## src/rtl/pipe_hazard_ctrl.sv

```systemverilog
// pipe_hazard_ctrl: pipeline hazard controller for the pipelined RV64I CPU.
// A shift-register tracker follows in-flight instructions from EX (entry 0)
// to WB (entry DEPTH-1). From it the block derives operand forwarding
// selects, load-use stalls, taken-branch flushes and multi-cycle EX holds.
// Optional feature macro: PIPE_CTRL_PERF_EN adds saturating stall/flush
// performance counters; without it those ports do not exist.
module pipe_hazard_ctrl #(
  parameter int DEPTH      = 3,
  parameter int LOAD_STAGE = 2,
  parameter int RB         = 5
) (
  input  logic                       clk,
  input  logic                       rst,
  input  logic                       id_valid,
  input  logic [RB-1:0]              id_rs1,
  input  logic [RB-1:0]              id_rs2,
  input  logic                       id_use_rs1,
  input  logic                       id_use_rs2,
  input  logic [RB-1:0]              id_rd,
  input  logic                       id_regwrite,
  input  logic                       id_memread,
  input  logic                       ex_branch_taken,
  input  logic                       ex_busy,
  output logic                       pc_write,
  output logic                       ifid_write,
  output logic                       ifid_flush,
  output logic                       idex_bubble,
  output logic                       ex_hold,
  output logic [$clog2(DEPTH)-1:0]   fwd_a,
  output logic [$clog2(DEPTH)-1:0]   fwd_b
`ifdef PIPE_CTRL_PERF_EN
  ,
  output logic [31:0]                stall_cycles,
  output logic [31:0]                flush_count
`endif
);

  localparam int FW = $clog2(DEPTH);

  // Tracker state: per-entry producer info, plus consumer info for entry 0.
  logic [DEPTH-1:0] valid_q, valid_d;
  logic [DEPTH-1:0] regwrite_q, regwrite_d;
  logic [DEPTH-1:0] memread_q, memread_d;
  logic [RB-1:0]    rd_q [DEPTH];
  logic [RB-1:0]    rd_d [DEPTH];
  logic [RB-1:0]    rs1_q, rs1_d;
  logic [RB-1:0]    rs2_q, rs2_d;
  logic             use1_q, use1_d;
  logic             use2_q, use2_d;

  logic lu;
  logic br;
  logic take_id;

  // A producer matches a consumer source only if it really writes a
  // non-zero register that the consumer really reads.
  function automatic logic src_match(input logic          v,
                                     input logic          rw,
                                     input logic [RB-1:0] rd,
                                     input logic [RB-1:0] rs,
                                     input logic          use_src);
    return v && rw && use_src && (rd == rs) && (rd != '0);
  endfunction

  // Load-use detection: a load too young to forward feeds the ID instruction.
  always_comb begin
    lu = 1'b0;
    for (int s = 0; s < LOAD_STAGE - 1; s++) begin
      if (id_valid && memread_q[s] &&
          (src_match(valid_q[s], regwrite_q[s], rd_q[s], id_rs1, id_use_rs1) ||
           src_match(valid_q[s], regwrite_q[s], rd_q[s], id_rs2, id_use_rs2))) begin
        lu = 1'b1;
      end
    end
  end

  assign br = ex_branch_taken && !ex_busy;

  // Control priority: EX hold, then taken branch, then load-use, else run.
  always_comb begin
    pc_write    = 1'b1;
    ifid_write  = 1'b1;
    ifid_flush  = 1'b0;
    idex_bubble = 1'b0;
    ex_hold     = 1'b0;
    if (ex_busy) begin
      ex_hold    = 1'b1;
      pc_write   = 1'b0;
      ifid_write = 1'b0;
    end else if (br) begin
      ifid_flush  = 1'b1;
      idex_bubble = 1'b1;
    end else if (lu) begin
      pc_write    = 1'b0;
      ifid_write  = 1'b0;
      idex_bubble = 1'b1;
    end
  end

  assign take_id = id_valid && !idex_bubble;

  // Tracker next state: hold entry 0 and drain behind it while EX is busy,
  // otherwise shift everything one entry toward WB.
  always_comb begin
    valid_d    = valid_q;
    regwrite_d = regwrite_q;
    memread_d  = memread_q;
    rd_d       = rd_q;
    rs1_d      = rs1_q;
    rs2_d      = rs2_q;
    use1_d     = use1_q;
    use2_d     = use2_q;
    if (ex_busy) begin
      valid_d[1]    = 1'b0;
      regwrite_d[1] = 1'b0;
      memread_d[1]  = 1'b0;
      rd_d[1]       = '0;
      for (int k = 2; k < DEPTH; k++) begin
        valid_d[k]    = valid_q[k-1];
        regwrite_d[k] = regwrite_q[k-1];
        memread_d[k]  = memread_q[k-1];
        rd_d[k]       = rd_q[k-1];
      end
    end else begin
      valid_d[0]    = take_id;
      regwrite_d[0] = take_id && id_regwrite;
      memread_d[0]  = take_id && id_memread;
      rd_d[0]       = take_id ? id_rd : '0;
      rs1_d         = take_id ? id_rs1 : '0;
      rs2_d         = take_id ? id_rs2 : '0;
      use1_d        = take_id && id_use_rs1;
      use2_d        = take_id && id_use_rs2;
      for (int k = 1; k < DEPTH; k++) begin
        valid_d[k]    = valid_q[k-1];
        regwrite_d[k] = regwrite_q[k-1];
        memread_d[k]  = memread_q[k-1];
        rd_d[k]       = rd_q[k-1];
      end
    end
  end

  // Tracker registers; reset empties the whole pipeline view.
  always_ff @(posedge clk or posedge rst) begin
    if (rst) begin
      valid_q    <= '0;
      regwrite_q <= '0;
      memread_q  <= '0;
      for (int k = 0; k < DEPTH; k++) begin
        rd_q[k] <= '0;
      end
      rs1_q  <= '0;
      rs2_q  <= '0;
      use1_q <= 1'b0;
      use2_q <= 1'b0;
    end else begin
      valid_q    <= valid_d;
      regwrite_q <= regwrite_d;
      memread_q  <= memread_d;
      rd_q       <= rd_d;
      rs1_q      <= rs1_d;
      rs2_q      <= rs2_d;
      use1_q     <= use1_d;
      use2_q     <= use2_d;
    end
  end

  // Forwarding selects: youngest matching producer wins (lowest entry index).
  always_comb begin
    fwd_a = '0;
    fwd_b = '0;
    for (int k = DEPTH - 1; k >= 1; k--) begin
      if (valid_q[0] && src_match(valid_q[k], regwrite_q[k], rd_q[k], rs1_q, use1_q)) begin
        fwd_a = FW'(k);
      end
      if (valid_q[0] && src_match(valid_q[k], regwrite_q[k], rd_q[k], rs2_q, use2_q)) begin
        fwd_b = FW'(k);
      end
    end
  end

`ifdef PIPE_CTRL_PERF_EN
  logic [31:0] stall_cycles_q, stall_cycles_d;
  logic [31:0] flush_count_q, flush_count_d;

  // Saturating counters: PC-stalled cycles and taken-branch flush cycles.
  always_comb begin
    stall_cycles_d = stall_cycles_q;
    flush_count_d  = flush_count_q;
    if (!pc_write && (stall_cycles_q != '1)) begin
      stall_cycles_d = stall_cycles_q + 32'd1;
    end
    if (br && (flush_count_q != '1)) begin
      flush_count_d = flush_count_q + 32'd1;
    end
  end

  // Counter registers, cleared by reset.
  always_ff @(posedge clk or posedge rst) begin
    if (rst) begin
      stall_cycles_q <= '0;
      flush_count_q  <= '0;
    end else begin
      stall_cycles_q <= stall_cycles_d;
      flush_count_q  <= flush_count_d;
    end
  end

  assign stall_cycles = stall_cycles_q;
  assign flush_count  = flush_count_q;
`else
  // Counters absent in this build; hazard control is unaffected.
`endif

endmodule

```

## config.mk

```make
export PLATFORM = ihp-sg13g2
export DESIGN_NAME = pipe_hazard_ctrl
export DESIGN_NICKNAME = d
export VERILOG_FILES = /design/src/rtl/pipe_hazard_ctrl.sv
export SDC_FILE = /design/constraint.sdc
export NUM_CORES = 1
export LEC_CHECK = 0
export BUFFER_PORTS_ARGS = -buffer_cell sg13g2_buf_1
export CORE_UTILIZATION = 55
export CTS_CLUSTER_DIAMETER = 120
export DETAILED_ROUTE_END_ITERATION = 12
export GPL_TIMING_DRIVEN = 1
export PLACE_DENSITY = 0.85
export SYNTH_ARGS = -nofsm -noshare
export SYNTH_HDL_FRONTEND = slang
export SYNTH_SLANG_ARGS = --single-unit
```

## constraint.sdc

```tcl
create_clock -name clk -period 1.35 [get_ports clk]
set_clock_uncertainty 0.1 [all_clocks]
set_input_delay 0.2025 -clock clk [delete_from_list [all_inputs] [get_ports clk]]
set_output_delay 0.2025 -clock clk [all_outputs]
set_load 0.03 [all_outputs]
```

## ihp-sg13g2_excerpts/config.mk

```make
# Some lines of ihp-sg13g2/config.mk
# A value set with ?= is a default, which the design's own settings replace.
export DONT_USE_CELLS += \
sg13g2_lgcp_1 \
sg13g2_sighold \
sg13g2_slgcp_1 \
sg13g2_dfrbp_2
export CORE_MARGIN ?= 17.5
export PLACE_DENSITY ?= 0.65
export MIN_ROUTING_LAYER    ?= Metal2
export MAX_ROUTING_LAYER    ?= Metal5
```

## ihp-sg13g2_excerpts/tech.lef

```lef
# Some lines of ihp-sg13g2/lef/sg13g2_tech.lef
LAYER Metal1
  TYPE ROUTING ;
  DIRECTION HORIZONTAL ;
  PITCH 0.42 ;
  WIDTH 0.16 ;
END Metal1
LAYER Metal2
  TYPE ROUTING ;
  DIRECTION VERTICAL ;
  PITCH 0.48 ;
  WIDTH 0.20 ;
END Metal2
LAYER Metal3
  TYPE ROUTING ;
  DIRECTION HORIZONTAL ;
  PITCH 0.42 ;
  WIDTH 0.20 ;
END Metal3
LAYER Metal4
  TYPE ROUTING ;
  DIRECTION VERTICAL ;
  PITCH 0.48 ;
  WIDTH 0.20 ;
END Metal4
LAYER Metal5
  TYPE ROUTING ;
  DIRECTION HORIZONTAL ;
  PITCH 0.42 ;
  WIDTH 0.20 ;
END Metal5
# Some lines of ihp-sg13g2/lef/sg13g2_stdcell.lef
SITE CoreSite
  CLASS CORE ;
  SIZE 0.48 BY 3.78 ;
END CoreSite
```

## ihp-sg13g2_excerpts/setRC.tcl

```tcl
# Some lines of ihp-sg13g2/setRC.tcl
# kohm/um and pF/um, for estimates until the routed wires are extracted.
set_layer_rc -layer Metal2 -resistance 2.53519E-03 -capacitance 1.69121E-04
set_layer_rc -layer Metal3 -resistance 1.54329E-03 -capacitance 1.82832E-04
set_layer_rc -layer Metal4 -resistance 6.31424E-04 -capacitance 1.66454E-04
set_layer_rc -layer Metal5 -resistance 6.84051E-04 -capacitance 8.57431E-05
set_wire_rc -signal -resistance 2.07259E-03 -capacitance 1.73072E-04
set_wire_rc -clock -resistance 2.48603E-03 -capacitance 1.44812E-04
```

## ihp-sg13g2_excerpts/cells.lib

```liberty
/* Excerpt of the cell library that the flow read, with its values unchanged. Cells: for some kinds
   of gate, the type with the most total area after synthesis of the first run. Some cells of the
   worst setup path after synthesis of the first run are included. Some of that path's arcs have
   their delay table, in full. Further tables are examples, with their first few index points only.
   Everything else is left out. */
/* ihp-sg13g2/lib/sg13g2_stdcell_typ_1p20V_25C.lib */
library (sg13g2_stdcell_typ_1p20V_25C) {
  delay_model : table_lookup;
  capacitive_load_unit (1,pf);
  leakage_power_unit : "1pW";
  time_unit : "1ns";
  voltage_unit : "1V";
  input_threshold_pct_fall : 50;
  input_threshold_pct_rise : 50;
  nom_temperature : 25;
  nom_voltage : 1.2;
  output_threshold_pct_fall : 50;
  output_threshold_pct_rise : 50;
  slew_lower_threshold_pct_fall : 20;
  slew_lower_threshold_pct_rise : 20;
  slew_upper_threshold_pct_fall : 80;
  slew_upper_threshold_pct_rise : 80;
  operating_conditions (sg13g2_stdcell_typ_1p20V_25C) {
    process : 1;
    temperature : 25;
    voltage : 1.2;
  }
  power_lut_template (POWER_7x7ds1) {
    variable_1 : input_transition_time;
    variable_2 : total_output_net_capacitance;
  }
  lu_table_template (TIMING_DELAY_7x7ds1) {
    variable_1 : input_net_transition;
    variable_2 : total_output_net_capacitance;
  }
  power_lut_template (passive_POWER_7x1ds1) {
    variable_1 : input_transition_time;
  }
  cell (sg13g2_a21oi_2) {
    area : 14.5152;
    pin (Y) {
      direction : "output";
      function : "!((A1*A2)+B1)";
      max_capacitance : 0.6;
      timing () {
        related_pin : "A2";
        timing_sense : negative_unate;
        timing_type : combinational;
        cell_fall (TIMING_DELAY_7x7ds1) {
          index_1 ("0.0186, 0.0966, 0.174, 0.3294, 0.6408, 1.263, 2.5074");
          index_2 ("0.001, 0.0468, 0.078, 0.1296, 0.216, 0.36, 0.6");
          values ( \
            "0.0407251, 0.137925, 0.202065, 0.307787, 0.48467, 0.778815, 1.269", \
            "0.0687005, 0.175312, 0.239961, 0.345859, 0.522582, 0.817359, 1.30722", \
            "0.0866366, 0.20758, 0.274904, 0.381935, 0.558917, 0.853367, 1.34405", \
            "0.11129, 0.26087, 0.336004, 0.449969, 0.630277, 0.925324, 1.41572", \
            "0.144108, 0.344108, 0.436008, 0.566609, 0.763178, 1.06845, 1.56157", \
            "0.187736, 0.467709, 0.587161, 0.751876, 0.984449, 1.32542, 1.84446", \
            "0.247789, 0.635837, 0.80511, 1.02643, 1.32488, 1.7403, 2.3329" \
          );
        }
      }
    }
    pin (A1) {
      direction : "input";
      capacitance : 0.00581304;
      rise_capacitance : 0.00575811;
      fall_capacitance : 0.00586796;
    }
    pin (A2) {
      direction : "input";
      capacitance : 0.00608028;
      rise_capacitance : 0.00617136;
      fall_capacitance : 0.0059892;
    }
    pin (B1) {
      direction : "input";
      capacitance : 0.00564011;
      rise_capacitance : 0.00578165;
      fall_capacitance : 0.00549856;
    }
  }
  cell (sg13g2_dfrbpq_1) {
    area : 48.9888;
    cell_leakage_power : 510.516;
    pin (Q) {
      direction : "output";
      function : "IQ";
      max_capacitance : 0.3;
      timing () {
        related_pin : "CLK";
        timing_sense : non_unate;
        timing_type : rising_edge;
        cell_rise (TIMING_DELAY_7x7ds1) {
          index_1 ("0.0186, 0.0966, 0.174, 0.3294, 0.6408, 1.263, 2.5074");
          index_2 ("0.001, 0.0234, 0.039, 0.0648, 0.108, 0.18, 0.3");
          values ( \
            "0.156312, 0.221556, 0.264872, 0.336742, 0.456284, 0.655461, 0.98727", \
            "0.193883, 0.259702, 0.303134, 0.374646, 0.494267, 0.693571, 1.02603", \
            "0.219552, 0.28525, 0.328671, 0.400172, 0.519756, 0.718981, 1.05283", \
            "0.258003, 0.323679, 0.367198, 0.438686, 0.558207, 0.75734, 1.0894", \
            "0.313349, 0.378983, 0.422406, 0.494019, 0.613563, 0.812697, 1.14462", \
            "0.389671, 0.455303, 0.498808, 0.570266, 0.689911, 0.889149, 1.22102", \
            "0.492522, 0.55849, 0.601935, 0.673454, 0.793027, 0.992345, 1.32417" \
          );
        }
      }
    }
    pin (CLK) {
      direction : "input";
      capacitance : 0.00276968;
      rise_capacitance : 0.00296935;
      fall_capacitance : 0.00253673;
      internal_power () {
        rise_power (passive_POWER_7x1ds1) {
          index_1 ("0.0186, 0.0966");
          values ( \
            "0.0110468, 0.0106605" \
          );
        }
      }
    }
    pin (D) {
      direction : "input";
      capacitance : 0.00141962;
      rise_capacitance : 0.00140953;
      fall_capacitance : 0.00142972;
    }
    pin (RESET_B) {
      direction : "input";
      capacitance : 0.00508666;
      rise_capacitance : 0.00509659;
      fall_capacitance : 0.00507838;
    }
    ff (IQ,IQN) {
      clear : "RESET_B'";
      clocked_on : "CLK";
      next_state : "D";
    }
  }
  cell (sg13g2_nand2_1) {
    area : 7.2576;
    cell_leakage_power : 81.2456;
    pin (Y) {
      direction : "output";
      function : "!(A*B)";
      max_capacitance : 0.3;
      internal_power () {
        related_pin : "B";
        rise_power (POWER_7x7ds1) {
          index_1 ("0.0186, 0.0966");
          index_2 ("0.001, 0.0234");
          values ( \
            "0.00191815, 0.00206323", \
            "0.00176814, 0.00192937" \
          );
        }
      }
    }
    pin (A) {
      direction : "input";
      capacitance : 0.00288593;
      rise_capacitance : 0.00292764;
      fall_capacitance : 0.00284422;
    }
    pin (B) {
      direction : "input";
      capacitance : 0.00297812;
      rise_capacitance : 0.00309603;
      fall_capacitance : 0.0028602;
    }
  }
  cell (sg13g2_nor2_2) {
    area : 10.8864;
    pin (Y) {
      direction : "output";
      function : "!(A+B)";
      max_capacitance : 0.3;
      timing () {
        related_pin : "A";
        timing_sense : negative_unate;
        timing_type : combinational;
        cell_rise (TIMING_DELAY_7x7ds1) {
          index_1 ("0.0186, 0.0966, 0.174, 0.3294, 0.6408, 1.263, 2.5074");
          index_2 ("0.001, 0.0234, 0.039, 0.0648, 0.108, 0.18, 0.3");
          values ( \
            "0.0393946, 0.106203, 0.15156, 0.226241, 0.351065, 0.55913, 0.905332", \
            "0.0627281, 0.136898, 0.183051, 0.258155, 0.383367, 0.591488, 0.938075", \
            "0.0745904, 0.16073, 0.209575, 0.286174, 0.411712, 0.620061, 0.966714", \
            "0.0886413, 0.198483, 0.254663, 0.338018, 0.468399, 0.678387, 1.02547", \
            "0.103554, 0.253653, 0.325128, 0.424193, 0.570256, 0.792368, 1.14477", \
            "0.12346, 0.326083, 0.422011, 0.551189, 0.728166, 0.984079, 1.36435", \
            "0.151259, 0.4223, 0.551574, 0.725507, 0.961217, 1.27751, 1.72753" \
          );
        }
      }
    }
    pin (A) {
      direction : "input";
      capacitance : 0.00580332;
      rise_capacitance : 0.0057576;
      fall_capacitance : 0.00584904;
    }
    pin (B) {
      direction : "input";
      capacitance : 0.00560432;
      rise_capacitance : 0.00575112;
      fall_capacitance : 0.00545751;
    }
  }
  cell (sg13g2_nor2b_1) {
    area : 9.072;
    cell_leakage_power : 130.258;
    pin (Y) {
      direction : "output";
      function : "!(A+!B_N)";
      max_capacitance : 0.3;
    }
    pin (A) {
      direction : "input";
      capacitance : 0.00292348;
      rise_capacitance : 0.00299738;
      fall_capacitance : 0.00284958;
    }
    pin (B_N) {
      direction : "input";
      capacitance : 0.00226593;
      rise_capacitance : 0.00229613;
      fall_capacitance : 0.00223574;
    }
  }
  cell (sg13g2_o21ai_1) {
    area : 9.072;
    cell_leakage_power : 126.64;
    pin (Y) {
      direction : "output";
      function : "!((A1+A2)*B1)";
      max_capacitance : 0.3;
    }
    pin (A1) {
      direction : "input";
      capacitance : 0.00337155;
      rise_capacitance : 0.00346418;
      fall_capacitance : 0.00327892;
    }
    pin (A2) {
      direction : "input";
      capacitance : 0.0033406;
      rise_capacitance : 0.00352754;
      fall_capacitance : 0.00315366;
    }
    pin (B1) {
      direction : "input";
      capacitance : 0.00320963;
      rise_capacitance : 0.00329962;
      fall_capacitance : 0.00311964;
    }
  }
  cell (sg13g2_xor2_1) {
    area : 14.5152;
    cell_leakage_power : 184.817;
    pin (X) {
      direction : "output";
      function : "(A^B)";
      max_capacitance : 0.3;
    }
    pin (A) {
      direction : "input";
      capacitance : 0.00574527;
      rise_capacitance : 0.00581365;
      fall_capacitance : 0.00567688;
    }
    pin (B) {
      direction : "input";
      capacitance : 0.00513561;
      rise_capacitance : 0.00521677;
      fall_capacitance : 0.00505445;
    }
  }
}
```

Yosys cells after proc, flatten, opt, wreduce, memory -nomap -nowiden
Cells that the tools add are included.
- equality and inequality tests: 6
- mux-type cells: 20
- reductions and logical operators: 39
- operators by type and width (kind ; number):
    1-bit logical AND ; 33
    5-bit equality test ; 6
    5-bit two-way mux ; 3
    5-bit nonzero test ; 3
    1-bit two-way mux ; 12
    10-bit two-way mux ; 1
    2-bit two-way mux ; 4
    1-bit logical NOT ; 2
    1-bit logical OR ; 1
- register bits after elaboration: 34
- bits of input ports: 24
- output and inout bits: 9
- word-level logic and storage cells: 77

Depth between registers and ports, before layout
Gate-level depths: netlist of the first run.
- depth in word-level cells: 13
- depth in mapped cells: 7
- gate-level depth less buffers: 5

Least setup slack after synthesis of the first run
OpenSTA, ideal clock, no wires.
- path kind: register to output
- from: register rd_q[11] in the netlist's numbering
- to: output pc_write
- data arrival time: 1087 ps
- data required time: 1048 ps
- slack: -39 ps
- cell stages (with the launch flop): 8
- buffers on the path: 2
- cells stage by stage: dfrbpq_1 xnor2_1 and4_2 a22oi_1 nor2_2 buf_8 a21oi_2 buf_1
- longest elaborated chain between the ends: 9
- elaborated cells on any way between the ends: 13
- classes of those cells: eq/ne (2); mux (4); reduce/logical (7)
- ends and longest elaborated chain (what ; RTL line ; text):
    start: declaration ; 44 ; logic [RB-1:0] rd_q [DEPTH];
    start signal: assignment ; 159 ; rd_q <= rd_d;
    5-bit equality test ; 62 ; return v && rw && use_src && (rd == rs) && (rd != '0);
    1-bit logical AND (2 in series) ; 62 ;
    1-bit logical OR (*) ; 70 ; (src_match(valid_q[s], regwrite_q[s], rd_q[s], id_rs1, id_use_rs1) ||
    1-bit logical AND (*) ; 69 ; if (id_valid && memread_q[s] &&
    1-bit two-way mux (*) ; 69 ;
    1-bit two-way mux (*) (3 in series) ; -- ;
    end: declaration ; 24 ; output logic pc_write,
Mark *: on every way between the ends. The rest lies on a longest branch, timed or not.

Final worst setup path of the first run
- from: register rd_q[12] in the netlist's numbering
- to: output idex_bubble
- longest elaborated chain between the ends: 9
- elaborated cells on any way between the ends: 13
- classes of those cells: eq/ne (2); mux (4); reduce/logical (7)
- ends and longest elaborated chain (what ; RTL line ; text):
    5-bit equality test ; 62 ;
    1-bit logical AND (2 in series) ; 62 ;
    1-bit logical OR (*) ; 70 ;
    1-bit logical AND (*) ; 69 ;
    1-bit two-way mux (*) ; 69 ;
    1-bit two-way mux (*) ; 93 ; end else if (lu) begin
    1-bit two-way mux (*) ; 90 ; end else if (br) begin
    1-bit two-way mux (*) ; 86 ; if (ex_busy) begin
    end: declaration ; 27 ; output logic idex_bubble,
Marked as above.

Use of the excerpt's cells after synthesis of the first run
- cells by type (library cell ; number ; area (um^2)):
    dfrbpq_1 ; 34 ; 1665.6
    nand2_1 ; 39 ; 283.0
    xor2_1 ; 16 ; 232.2
    o21ai_1 ; 21 ; 190.5
    nor2b_1 ; 8 ; 72.6
    a21oi_2 ; 1 ; 14.5
    nor2_2 ; 1 ; 10.9
    types not in the excerpt (14) ; 55 ; 631.4
    total ; 175 ; 3100.8

Cell delays on the worst setup path before layout of the first run
OpenSTA, ideal clock, no wires.
- path kind: register to output
- clock arrival at the launching flip-flop: 0.0000 ns
- arc by arc (library cell ; timing arc ; edges ; slew at the input (ns) ; load capacitance (pF) ; arc delay (ns)):
    dfrbpq_1 ; CLK to Q ; rise to rise ; 0.0000 ; 0.0198 ; 0.2020
    xnor2_1 ; A to Y ; rise to rise ; 0.0894 ; 0.0026 ; 0.1058
    and4_2 ; D to X ; rise to rise ; 0.0577 ; 0.0031 ; 0.1868
    a22oi_1 ; B2 to Y ; rise to fall ; 0.0423 ; 0.0091 ; 0.0782
    nor2_2 ; A to Y ; fall to rise ; 0.0877 ; 0.0209 ; 0.1252
    buf_8 ; A to X ; rise to rise ; 0.1110 ; 0.0375 ; 0.1128
    a21oi_2 ; A2 to Y ; rise to fall ; 0.0359 ; 0.0322 ; 0.1146
    buf_1 ; A to X ; fall to fall ; 0.1130 ; 0.0300 ; 0.1614
- data arrival time: 1.0870 ns
- data required time: 1.0475 ns
- slack: -0.0394 ns

==> results.sh, run 1 <==
export IMPL_status="finished with violations"
export IMPL_violations="setup timing"
export IMPL_grt_max_degree=9
export IMPL_numCtsBuffers=9
export IMPL_antenna_cells=0
export IMPL_overflow=0
export IMPL_synth_compound_area_frac=0.0696
export IMPL_via_per_inst=5.57
export IMPL_cp_endpoint="idex_bubble"
export IMPL_max_clock_freq_ghz=0.677
export IMPL_hold_class="in2reg"
export IMPL_synth_comb_area_leader="simple AND/OR/NAND/NOR gates"
export IMPL_grt_pass1_wl_mm=8.99
export IMPL_clkTransAtPathRegs_ns=0.04
export IMPL_rsz0062_at_grt="true"
export IMPL_synthSimpleGateAreaFrac=0.214
export IMPL_start_util=0.580
export IMPL_syn_nets=199
export IMPL_io_pins=33
export IMPL_r2r_cells=9
export IMPL_synth_cells=175
export IMPL_clock_root_buffer="buf_4"
export IMPL_syn_avg_cell_area_um2=17.7
export IMPL_synth_area_mux_share=0
export IMPL_grt_total_usage=0.0675
export IMPL_synth_area_leaders="dfrbpq_1 54%, nand2_1 9.1%, xor2_1 7.5%"
export IMPL_cp_required_ns=1.05
export IMPL_drive_gt1_frac=0.220
export IMPL_antenna_left=0
export IMPL_p_switching_mw=0.369
export IMPL_wl_per_cell_um=22.4
export IMPL_cts_tree="done"
export IMPL_swShare=0.172
export IMPL_grt_pass1_vias=1420
export IMPL_worstReg2RegStart="rd_q[12]"
export IMPL_syn2layout_area_growth_pct=23.8
export IMPL_pwr_share_comb=0.086
export IMPL_core_area_um2=5340
export IMPL_end_kind="output pin"
export IMPL_yosys_warnings=1
export IMPL_p_leak_nw=116
export IMPL_tightest_slew_ns=0.283
export IMPL_clock_path_buffers=2
export IMPL_antenna_found_initial=0
export IMPL_timing_final_ws_setup_ns=-0.127
export IMPL_yosysUniqueCellTypes=21
export IMPL_ys_seq_area_frac=0.537
export IMPL_die_w_um=110
export IMPL_drv_fanout=0
export IMPL_startpoint_type="flip-flop"
export IMPL_clkPwrFrac=0.233
export IMPL_die_height_um=110
export IMPL_route_vias_total=1369
export IMPL_place_congestion=0.531
export IMPL_powerDensity_nw_per_um2=558
export IMPL_setup_viol=5
export IMPL_worst_hold_slack_ns=0.0477
export IMPL_synth_seq_cells=34
export IMPL_cts_hold_buf=0
export IMPL_routed_wl_metal3_mm=2.34
export IMPL_routed_wl_mm=5.51
export IMPL_maxCapViolCount=0
export IMPL_critical_path_class="reg2out"
export IMPL_dpl_hpwl_mm=4.25
export IMPL_max_slew_margin=0.887
export IMPL_crit_start="rd_q[12]"
export IMPL_r2r_end="rs2_q[0]"
export IMPL_dieArea_um2=12100
export IMPL_power_total_mw=2.14
export IMPL_htreeDepth=3
export IMPL_worstPathArrival_ns=1.17
export IMPL_peakVddDrop_mv=3.91
export IMPL_reg2reg_slack_ns=0.01
export IMPL_initialDrtViolationCount=116
export IMPL_synth_top_area_frac=0.537
export IMPL_dr_wl_metal4_um=79
export IMPL_first_pass_iters=5
export IMPL_tapCellCount=0
export IMPL_tns_ns=-0.481
export IMPL_critPathMaxFanout=4
export IMPL_synth_most_common_cell="nand2_1"
export IMPL_final_util=0.718
export IMPL_clock_latency_ns=0.22
export IMPL_intPower_mw=1.77
export IMPL_rows=19
export IMPL_final_max_slew_violation_count=0
export IMPL_min_period_over_period=1.09
export IMPL_synth_common_cells="39 x nand2_1, 34 x dfrbpq_1, 21 x o21ai_1"
export IMPL_synth_cell_area_um2=3100
export IMPL_hold_viol=0
export IMPL_seqPwrFrac=0.681
export IMPL_synthXorXnorAreaFrac=0.140
export IMPL_synth_ff_type="dfrbpq_1"
export IMPL_nets=266
export IMPL_drc=0
export IMPL_cts_sinks=34
export IMPL_wl_metal2_mm=3.09
export IMPL_fin_crit_ns=1.48
export IMPL_portBuffers=32
export IMPL_yosys_area_top_type="dfrbpq_1"
## cells in the final DEF (no fill, tap or decap), drive strengths merged
master  instances
buf            74
nand2          39
dfrbpq         34
o21ai          21
xor2           16
xnor2          14
inv            10
nor2b           8
nor4            7
nand3           5
nor3            5
nand4           4
nand2b          3
and4            2
nor2            2
a22oi           1
a21oi           1
## worst min path at each step
stage / end / cells past startpoint / slack, ns / start
4_1_cts: rd_q[13] / 3 / 0.04 / id_rd[3]
5_1_grt: rd_q[14] / 3 / 0.03 / id_rd[4]
2_1_floorplan: valid_q[2] / 0 / 0.09 / valid_q[1]
3_3_place_gp: valid_q[2] / 0 / 0.09 / valid_q[1]
3_5_place_dp: valid_q[2] / 0 / 0.1 / valid_q[1]
6_report: rd_q[13] / 3 / 0.05 / id_rd[3]
## flip-flops by register name, summed over array words and instances (netlist names)
name / cells
rs1_q: 5
rs2_q: 5
regwrite_q: 3
use2_q: 1
valid_q: 3
memread_q: 1
use1_q: 1
rd_q: 15
## metrics by stage
| step | cell area (um2) | instances | setup WS [ns] |
|---|---|---|---|
| after floorplan | 3120 | 175 | 0.000637 |
| after global placement | 3390 | 217 | -0.00252 |
| after detailed placement | 3390 | 217 | -0.0332 |
| after CTS | 3660 | 235 | -0.130 |
| after global routing | 3840 | 246 | -0.209 |
| final | 3840 | 246 | -0.127 |
## cells by family after synthesis
| group | Yosys count |
|---|---|
| flops | 34 |
| compound gates | 23 |
| buf+inv | 13 |
| xor+xnor | 30 |
| simple gates | 75 |
## per-layer routing
layer,GRT usage,share of wire
Metal5,0,0
Metal4,0,0.014
Metal3,0.103,0.42
Metal2,0.176,0.56
## critical path, cell delays in order, from the launching register on
cell and delay, ns:
dfrbpq_2 0.21, xor2_1 0.12, nor4_2 0.17, a22oi_1 0.13, o21ai_1 0.10, nor2b_1 0.11
buf_2 0.13
## final cells by class
class	instances	area, um2
timing repair buffer	65	575
clock inverter	6	32.7
fill	249	1510
sequential	34	1700
inverter	4	21.8
clock buffer	9	131
multi-input combinational	128	1370
## power groups by stage
| stage | clock network [mW] | registers [mW] | logic [mW] |
|---|---|---|---|
| 2_1_floorplan | 0 | 1.46 | 0.110 |
| 3_3_place_gp | 0 | 1.47 | 0.154 |
| 3_5_place_dp | 0 | 1.47 | 0.160 |
| 4_1_cts | 0.509 | 1.45 | 0.172 |
| 5_1_grt | 0.555 | 1.46 | 0.204 |
| 6_report | 0.499 | 1.46 | 0.185 |
## timing repair
action / CTS / global route
resized for setup: 20 / 26
setup buffers: 3 / 12
endpoints found under the setup margin: 7 / 26
pin swaps: 6 / 14
(Power assumes the default switching activity.)
==> run 2, diff against run 1 <==
--- a/config.mk
+++ b/config.mk
@@ -10,7 +10,7 @@
 export CTS_CLUSTER_DIAMETER = 120
 export DETAILED_ROUTE_END_ITERATION = 12
 export GPL_TIMING_DRIVEN = 1
-export PLACE_DENSITY = 0.85
+export PLACE_DENSITY_LB_ADDON = 0.08
 export SYNTH_ARGS = -nofsm -noshare
 export SYNTH_HDL_FRONTEND = slang
 export SYNTH_SLANG_ARGS = --single-unit
==> constraint.sdc (replaced) <==
create_clock -name clk -period 1.4 [get_ports clk]
set_clock_uncertainty 0.1 [all_clocks]
set_input_delay 0.21 -clock clk [delete_from_list [all_inputs] [get_ports clk]]
set_output_delay 0.21 -clock clk [all_outputs]
set_load 0.03 [all_outputs]
==> results.sh, run 2 (same netlist as run 1, synthesis figures left out) <==
export IMPL_status="finished with violations"
export IMPL_violations="setup timing"
export IMPL_critPathBufInv=3
export IMPL_antenna_left=0
export IMPL_route_vias_total=1427
export IMPL_via_per_inst=5.85
export IMPL_use_metal2=0.186
export IMPL_critPathMaxFanout=4
export IMPL_max_slew_margin=0.909
export IMPL_portBuffers=32
export IMPL_seqPwrFrac=0.681
export IMPL_antenna_cells=0
export IMPL_initialDrtViolationCount=87
export IMPL_intPower_mw=1.71
export IMPL_cp_depth=8
export IMPL_grt_total_usage=0.0674
export IMPL_routed_wl_metal3_mm=2.33
export IMPL_cpPeakStageDelay_ns=0.22
export IMPL_grt_pass1_vias=1432
export IMPL_die_w_um=110
export IMPL_swShare=0.172
export IMPL_clkPwrFrac=0.232
export IMPL_grt_use_metal3=0.0953
export IMPL_critical_path_class="reg2out"
export IMPL_p_switching_mw=0.355
export IMPL_numCtsBuffers=9
export IMPL_rows=19
export IMPL_cts_sinks=34
export IMPL_largest_register_ff_count=15
export IMPL_powerDensity_nw_per_um2=540
export IMPL_fin_crit_ns=1.51
export IMPL_drc=0
export IMPL_cpMaxStageDelayCell="dfrbpq_2"
export IMPL_dieArea_um2=12100
export IMPL_final_cell_mix="51 x buf_1, 39 x nand2_1, 21 x o21ai_1"
export IMPL_nets=264
export IMPL_grt_busiest_layer="Metal2"
export IMPL_grt_pass1_wl_mm=8.88
export IMPL_wl_per_cell_um=23.6
export IMPL_whs_path_depth=3
export IMPL_final_common_cell="buf_1"
export IMPL_dp_slack_ns=-0.00666
export IMPL_place_congestion=0.502
export IMPL_crit_chain="buf_1, buf_1, nor4_2, nand2b_1, nand3_1, o21ai_1, nor2b_2, buf_8"
export IMPL_hold_class="in2reg"
export IMPL_largest_register="rd_q"
export IMPL_die_height_um=110
export IMPL_grt_max_degree=9
export IMPL_end_kind="output pin"
export IMPL_min_period_over_period=1.08
export IMPL_antenna_found_initial=0
export IMPL_tapCellCount=0
export IMPL_drv_fanout=0
export IMPL_clock_path_buffers=2
export IMPL_startpoint_type="flip-flop"
export IMPL_first_pass_iters=4
export IMPL_clock_root_buffer="buf_4"
export IMPL_cp_required_ns=1.09
export IMPL_start_util=0.580
export IMPL_io_pins=33
export IMPL_syn2layout_area_growth_pct=23.2
export IMPL_overflow=0
export IMPL_seq_area_um2=1700
export IMPL_cts_tree="done"
export IMPL_power_total_mw=2.06
export IMPL_tns_ns=-0.267
export IMPL_worstPathArrival_ns=1.20
export IMPL_dpl_hpwl_mm=4.26
export IMPL_setup_viol=3
export IMPL_core_area_um2=5340
export IMPL_grtUsagemetal4=0
export IMPL_crit_family="simple AND/OR/NAND/NOR gates"
export IMPL_pwr_share_comb=0.087
export IMPL_htreeDepth=3
export IMPL_nFillCells=256
export IMPL_final_max_slew_violation_count=0
export IMPL_wl_metal2_mm=3.26
export IMPL_clock_latency_ns=0.22
export IMPL_rsz0062_at_grt="true"
export IMPL_finalInstanceArea_um2=3820
export IMPL_cp_common_cell="buf_1"
export IMPL_drive_gt1_frac=0.209
export IMPL_placed_cell_area_um2=3380
export IMPL_maxCapViolCount=0
export IMPL_routed_wl_mm=5.76
export IMPL_hold_viol=0
export IMPL_dr_wl_metal4_um=171
export IMPL_clkTransAtPathRegs_ns=0.04
export IMPL_peakVddDrop_mv=3.68
export IMPL_multiInputGateArea_um2=1380
export IMPL_timing_final_ws_setup_ns=-0.109
export IMPL_top_regs="rd_q (15), rs1_q (5), rs2_q (5)"
export IMPL_r2r_cells=9
export IMPL_max_clock_freq_ghz=0.663
export IMPL_p_leak_nw=116
export IMPL_tightest_slew_ns=0.229
run 2: area by class of cell:
type,count,share of cell area
Clock buffer,9,0.0342
Clock inverter,6,0.00855
Inverter,4,0.00570
Multi-Input combinational cell,128,0.360
Sequential cell,34,0.444
Timing Repair Buffer,63,0.147
run 2: final timing paths:
path / to / startpoint / slack [ns]
max in group asynchronous: regwrite_q[2] / rst / 0.67
worst max-delay path: idex_bubble / rd_q[13] / -0.11
worst min register to register: valid_q[2] / valid_q[1] / 0.11
worst min-delay path: rd_q[12] / id_rd[2] / 0.05
worst max register to register: use2_q / rd_q[13] / 0.08
min in group asynchronous: rs2_q[1] / rst / 0.23
run 2: power groups by stage:
stage	Sequential [mW]	Clock (mW)	Combinational [mW]
floorplan	1.41	0	0.103
global placement	1.41	0	0.149
detailed placement	1.41	0	0.153
CTS	1.40	0.490	0.173
global route	1.41	0.534	0.197
finish	1.41	0.480	0.179
run 2: metrics by stage:
step | instances | utilization | hold slack, ns
3_5_place_dp | 216 | 0.633 | 0.0995
2_1_floorplan | 175 | - | 0.0931
4_1_cts | 240 | 0.697 | 0.0449
3_3_place_gp | 216 | 0.633 | 0.0978
5_1_grt | 244 | 0.715 | 0.0362
6_report | 244 | 0.715 | 0.0509
run 2: worst min-delay path, delay by kind of cell:
family	cells	cell delay [ns]
buffers and inverters	1	0.05
AO/OA/AOI/OAI	1	0.04
AND/OR/NAND/NOR	1	0.03
run 2: routing by layer:
layer   vias to the layer above  share of wire
Metal4                        0          0.030
Metal2                      639           0.57
Metal5                        -              0
Metal1                      745              -
Metal3                       43           0.40
run 2: repair_timing:
action                     4_1_cts  5_1_grt
setup buffers                    9        5
setup endpoints to repair        6       22
hold buffers                     0        0
gates resized for setup         29       14
pin swaps                       12        8
==> run 3, diff against run 2 <==
--- a/config.mk
+++ b/config.mk
@@ -10,7 +10,9 @@
 export CTS_CLUSTER_DIAMETER = 120
 export DETAILED_ROUTE_END_ITERATION = 12
 export GPL_TIMING_DRIVEN = 1
+export HOLD_SLACK_MARGIN = 0.08
 export PLACE_DENSITY_LB_ADDON = 0.08
 export SYNTH_ARGS = -nofsm -noshare
 export SYNTH_HDL_FRONTEND = slang
 export SYNTH_SLANG_ARGS = --single-unit
+export TNS_END_PERCENT = 5
==> results.sh, run 3 (same netlist as run 1, synthesis figures left out) <==
export IMPL_clock_path_buffers=2
export IMPL_intPower_mw=1.72
export IMPL_hold_viol=0
export IMPL_nets=266
export IMPL_final_util=0.723
export IMPL_seqPwrFrac=0.677
export IMPL_pwr_share_comb=0.092
export IMPL_end_kind="output pin"
export IMPL_cts_hold_buf=10
export IMPL_start_util=0.580
export IMPL_grt_pass1_vias=1464
export IMPL_peakVddDrop_mv=1.71
export IMPL_hold_class="in2reg"
export IMPL_p_switching_mw=0.354
export IMPL_drive_gt1_frac=0.154
export IMPL_htreeDepth=3
export IMPL_placed_cells=216
export IMPL_max_slew_margin=0.907
export IMPL_core_area_um2=5340
export IMPL_place_congestion=0.502
export IMPL_cp_required_ns=1.09
export IMPL_first_pass_iters=4
export IMPL_via_per_inst=5.87
export IMPL_critPathMaxFanout=4
export IMPL_routed_wl_mm=5.65
export IMPL_critical_path_class="reg2out"
export IMPL_startpoint_type="flip-flop"
export IMPL_initialDrtViolationCount=128
export IMPL_clock_root_buffer="buf_4"
export IMPL_grt_total_usage=0.0693
export IMPL_status="finished with violations"
export IMPL_min_period_over_period=1.07
export IMPL_powerDensity_nw_per_um2=536
export IMPL_drc=0
export IMPL_tightest_slew_ns=0.233
export IMPL_syn2layout_area_growth_pct=24.5
export IMPL_clock_latency_ns=0.22
export IMPL_rsz0062_at_grt="true"
export IMPL_dp_slack_ns=-0.00666
export IMPL_clkPwrFrac=0.231
export IMPL_largest_register_ff_count=15
export IMPL_cpPeakStageDelay_ns=0.21
export IMPL_cpMaxStageDelayCell="dfrbpq_2"
export IMPL_overflow=0
export IMPL_rows=19
export IMPL_largest_register="rd_q"
export IMPL_route_vias_total=1444
export IMPL_final_cell_mix="46 x buf_1, 39 x nand2_1, 26 x dfrbpq_1"
export IMPL_clkTransAtPathRegs_ns=0.04
export IMPL_io_pins=33
export IMPL_antenna_cells=0
export IMPL_multiInputGateArea_um2=1380
export IMPL_wl_per_cell_um=23.0
export IMPL_antenna_left=0
export IMPL_cts_tree="done"
export IMPL_tapCellCount=0
export IMPL_dpl_hpwl_mm=4.26
export IMPL_cts_sinks=34
export IMPL_drv_fanout=0
export IMPL_die_height_um=110
export IMPL_grt_max_degree=9
export IMPL_p_leak_nw=116
export IMPL_swShare=0.171
export IMPL_fin_crit_ns=1.50
export IMPL_max_clock_freq_ghz=0.666
export IMPL_timing_final_ws_setup_ns=-0.101
export IMPL_setup_viol=4
export IMPL_finalInstanceArea_um2=3860
export IMPL_numCtsBuffers=9
export IMPL_portBuffers=32
export IMPL_violations="setup timing"
export IMPL_crit_chain="xnor2_1, and4_1, a22oi_1, o21ai_1, nor2b_2, buf_8"
export IMPL_seq_area_um2=1680
export IMPL_tns_ns=-0.176
export IMPL_top_regs="rd_q (15), rs1_q (5), rs2_q (5)"
export IMPL_worstPathArrival_ns=1.19
export IMPL_placed_cell_area_um2=3380
export IMPL_maxCapViolCount=0
export IMPL_dieArea_um2=12100
export IMPL_final_common_cell="buf_1"
export IMPL_antenna_found_initial=0
export IMPL_final_cells=246
export IMPL_die_w_um=110
export IMPL_final_max_slew_violation_count=0
export IMPL_grt_pass1_wl_mm=9.22
export IMPL_nFillCells=244
==> run 3: cell count changes in the layout (fill, tap and decap cells not counted), sizes merged <==
cell         change
dlygate4sd3     +10
buf              -8
==> run 3: repair_timing <==
action,in CTS,in global routing
endpoints found under the setup margin,6,7
setup buffers,5,0
gates resized for setup,22,4
pin swaps,10,3
hold endpoints to repair,10,1
==> run 3: area by class of cell <==
class | count | area share
Clock buffer | 9 | 0.0338
Clock inverter | 6 | 0.00846
Inverter | 4 | 0.00564
Multi-Input combinational cell | 128 | 0.357
Sequential cell | 34 | 0.435
Timing Repair Buffer | 65 | 0.160
==> run 3: final timing paths <==
kind,startpoint,endpoint,slack (ns),cells past startpoint
worst max-delay path,rd_q[10],idex_bubble,-0.10,6
max in group asynchronous,rst,regwrite_q[2],0.67,3
min in group asynchronous,rst,rs2_q[1],0.23,2
worst min-delay path,id_rs1[0],rs1_q[0],0.09,3
worst max register to register,rd_q[10],rd_q[10],0.15,7
worst min register to register,valid_q[1],valid_q[2],0.12,0
==> run 3: power by group through the flow <==
stage | combinational (mW) | sequential (mW) | clock (mW)
detailed placement | 0.153 | 1.41 | 0
finish | 0.190 | 1.40 | 0.479
global placement | 0.149 | 1.41 | 0
global route | 0.209 | 1.40 | 0.535
CTS | 0.187 | 1.40 | 0.490
floorplan | 0.103 | 1.41 | 0
==> run 3: worst max-delay path, delay by kind of cell (launching register included) <==
family	cells	cell delay [ns]
and+or+nand+nor	2	0.34
AOI/OAI and AO/OA	2	0.23
DFF	1	0.21
xor gates and xnor gates	1	0.10
buffers and inverters	1	0.10
==> run 3: through the flow <==
step | hold WS [ns] | power [mW]
final | 0.0931 | 2.07
after global routing | 0.0785 | 2.15
after CTS | 0.0808 | 2.08
after detailed placement | 0.0995 | 1.57
after global placement | 0.0978 | 1.56
after floorplan | 0.0931 | 1.51
==> run 3: layer usage <==
layer / wire (um) / global-route usage / part of all wire / vias up
Metal5: 0 / 0 / 0 / -
Metal4: 142 / 0 / 0.025 / 0
Metal3: 2310 / 0.0959 / 0.41 / 33
Metal2: 3190 / 0.195 / 0.57 / 659
Metal1: - / - / - / 752
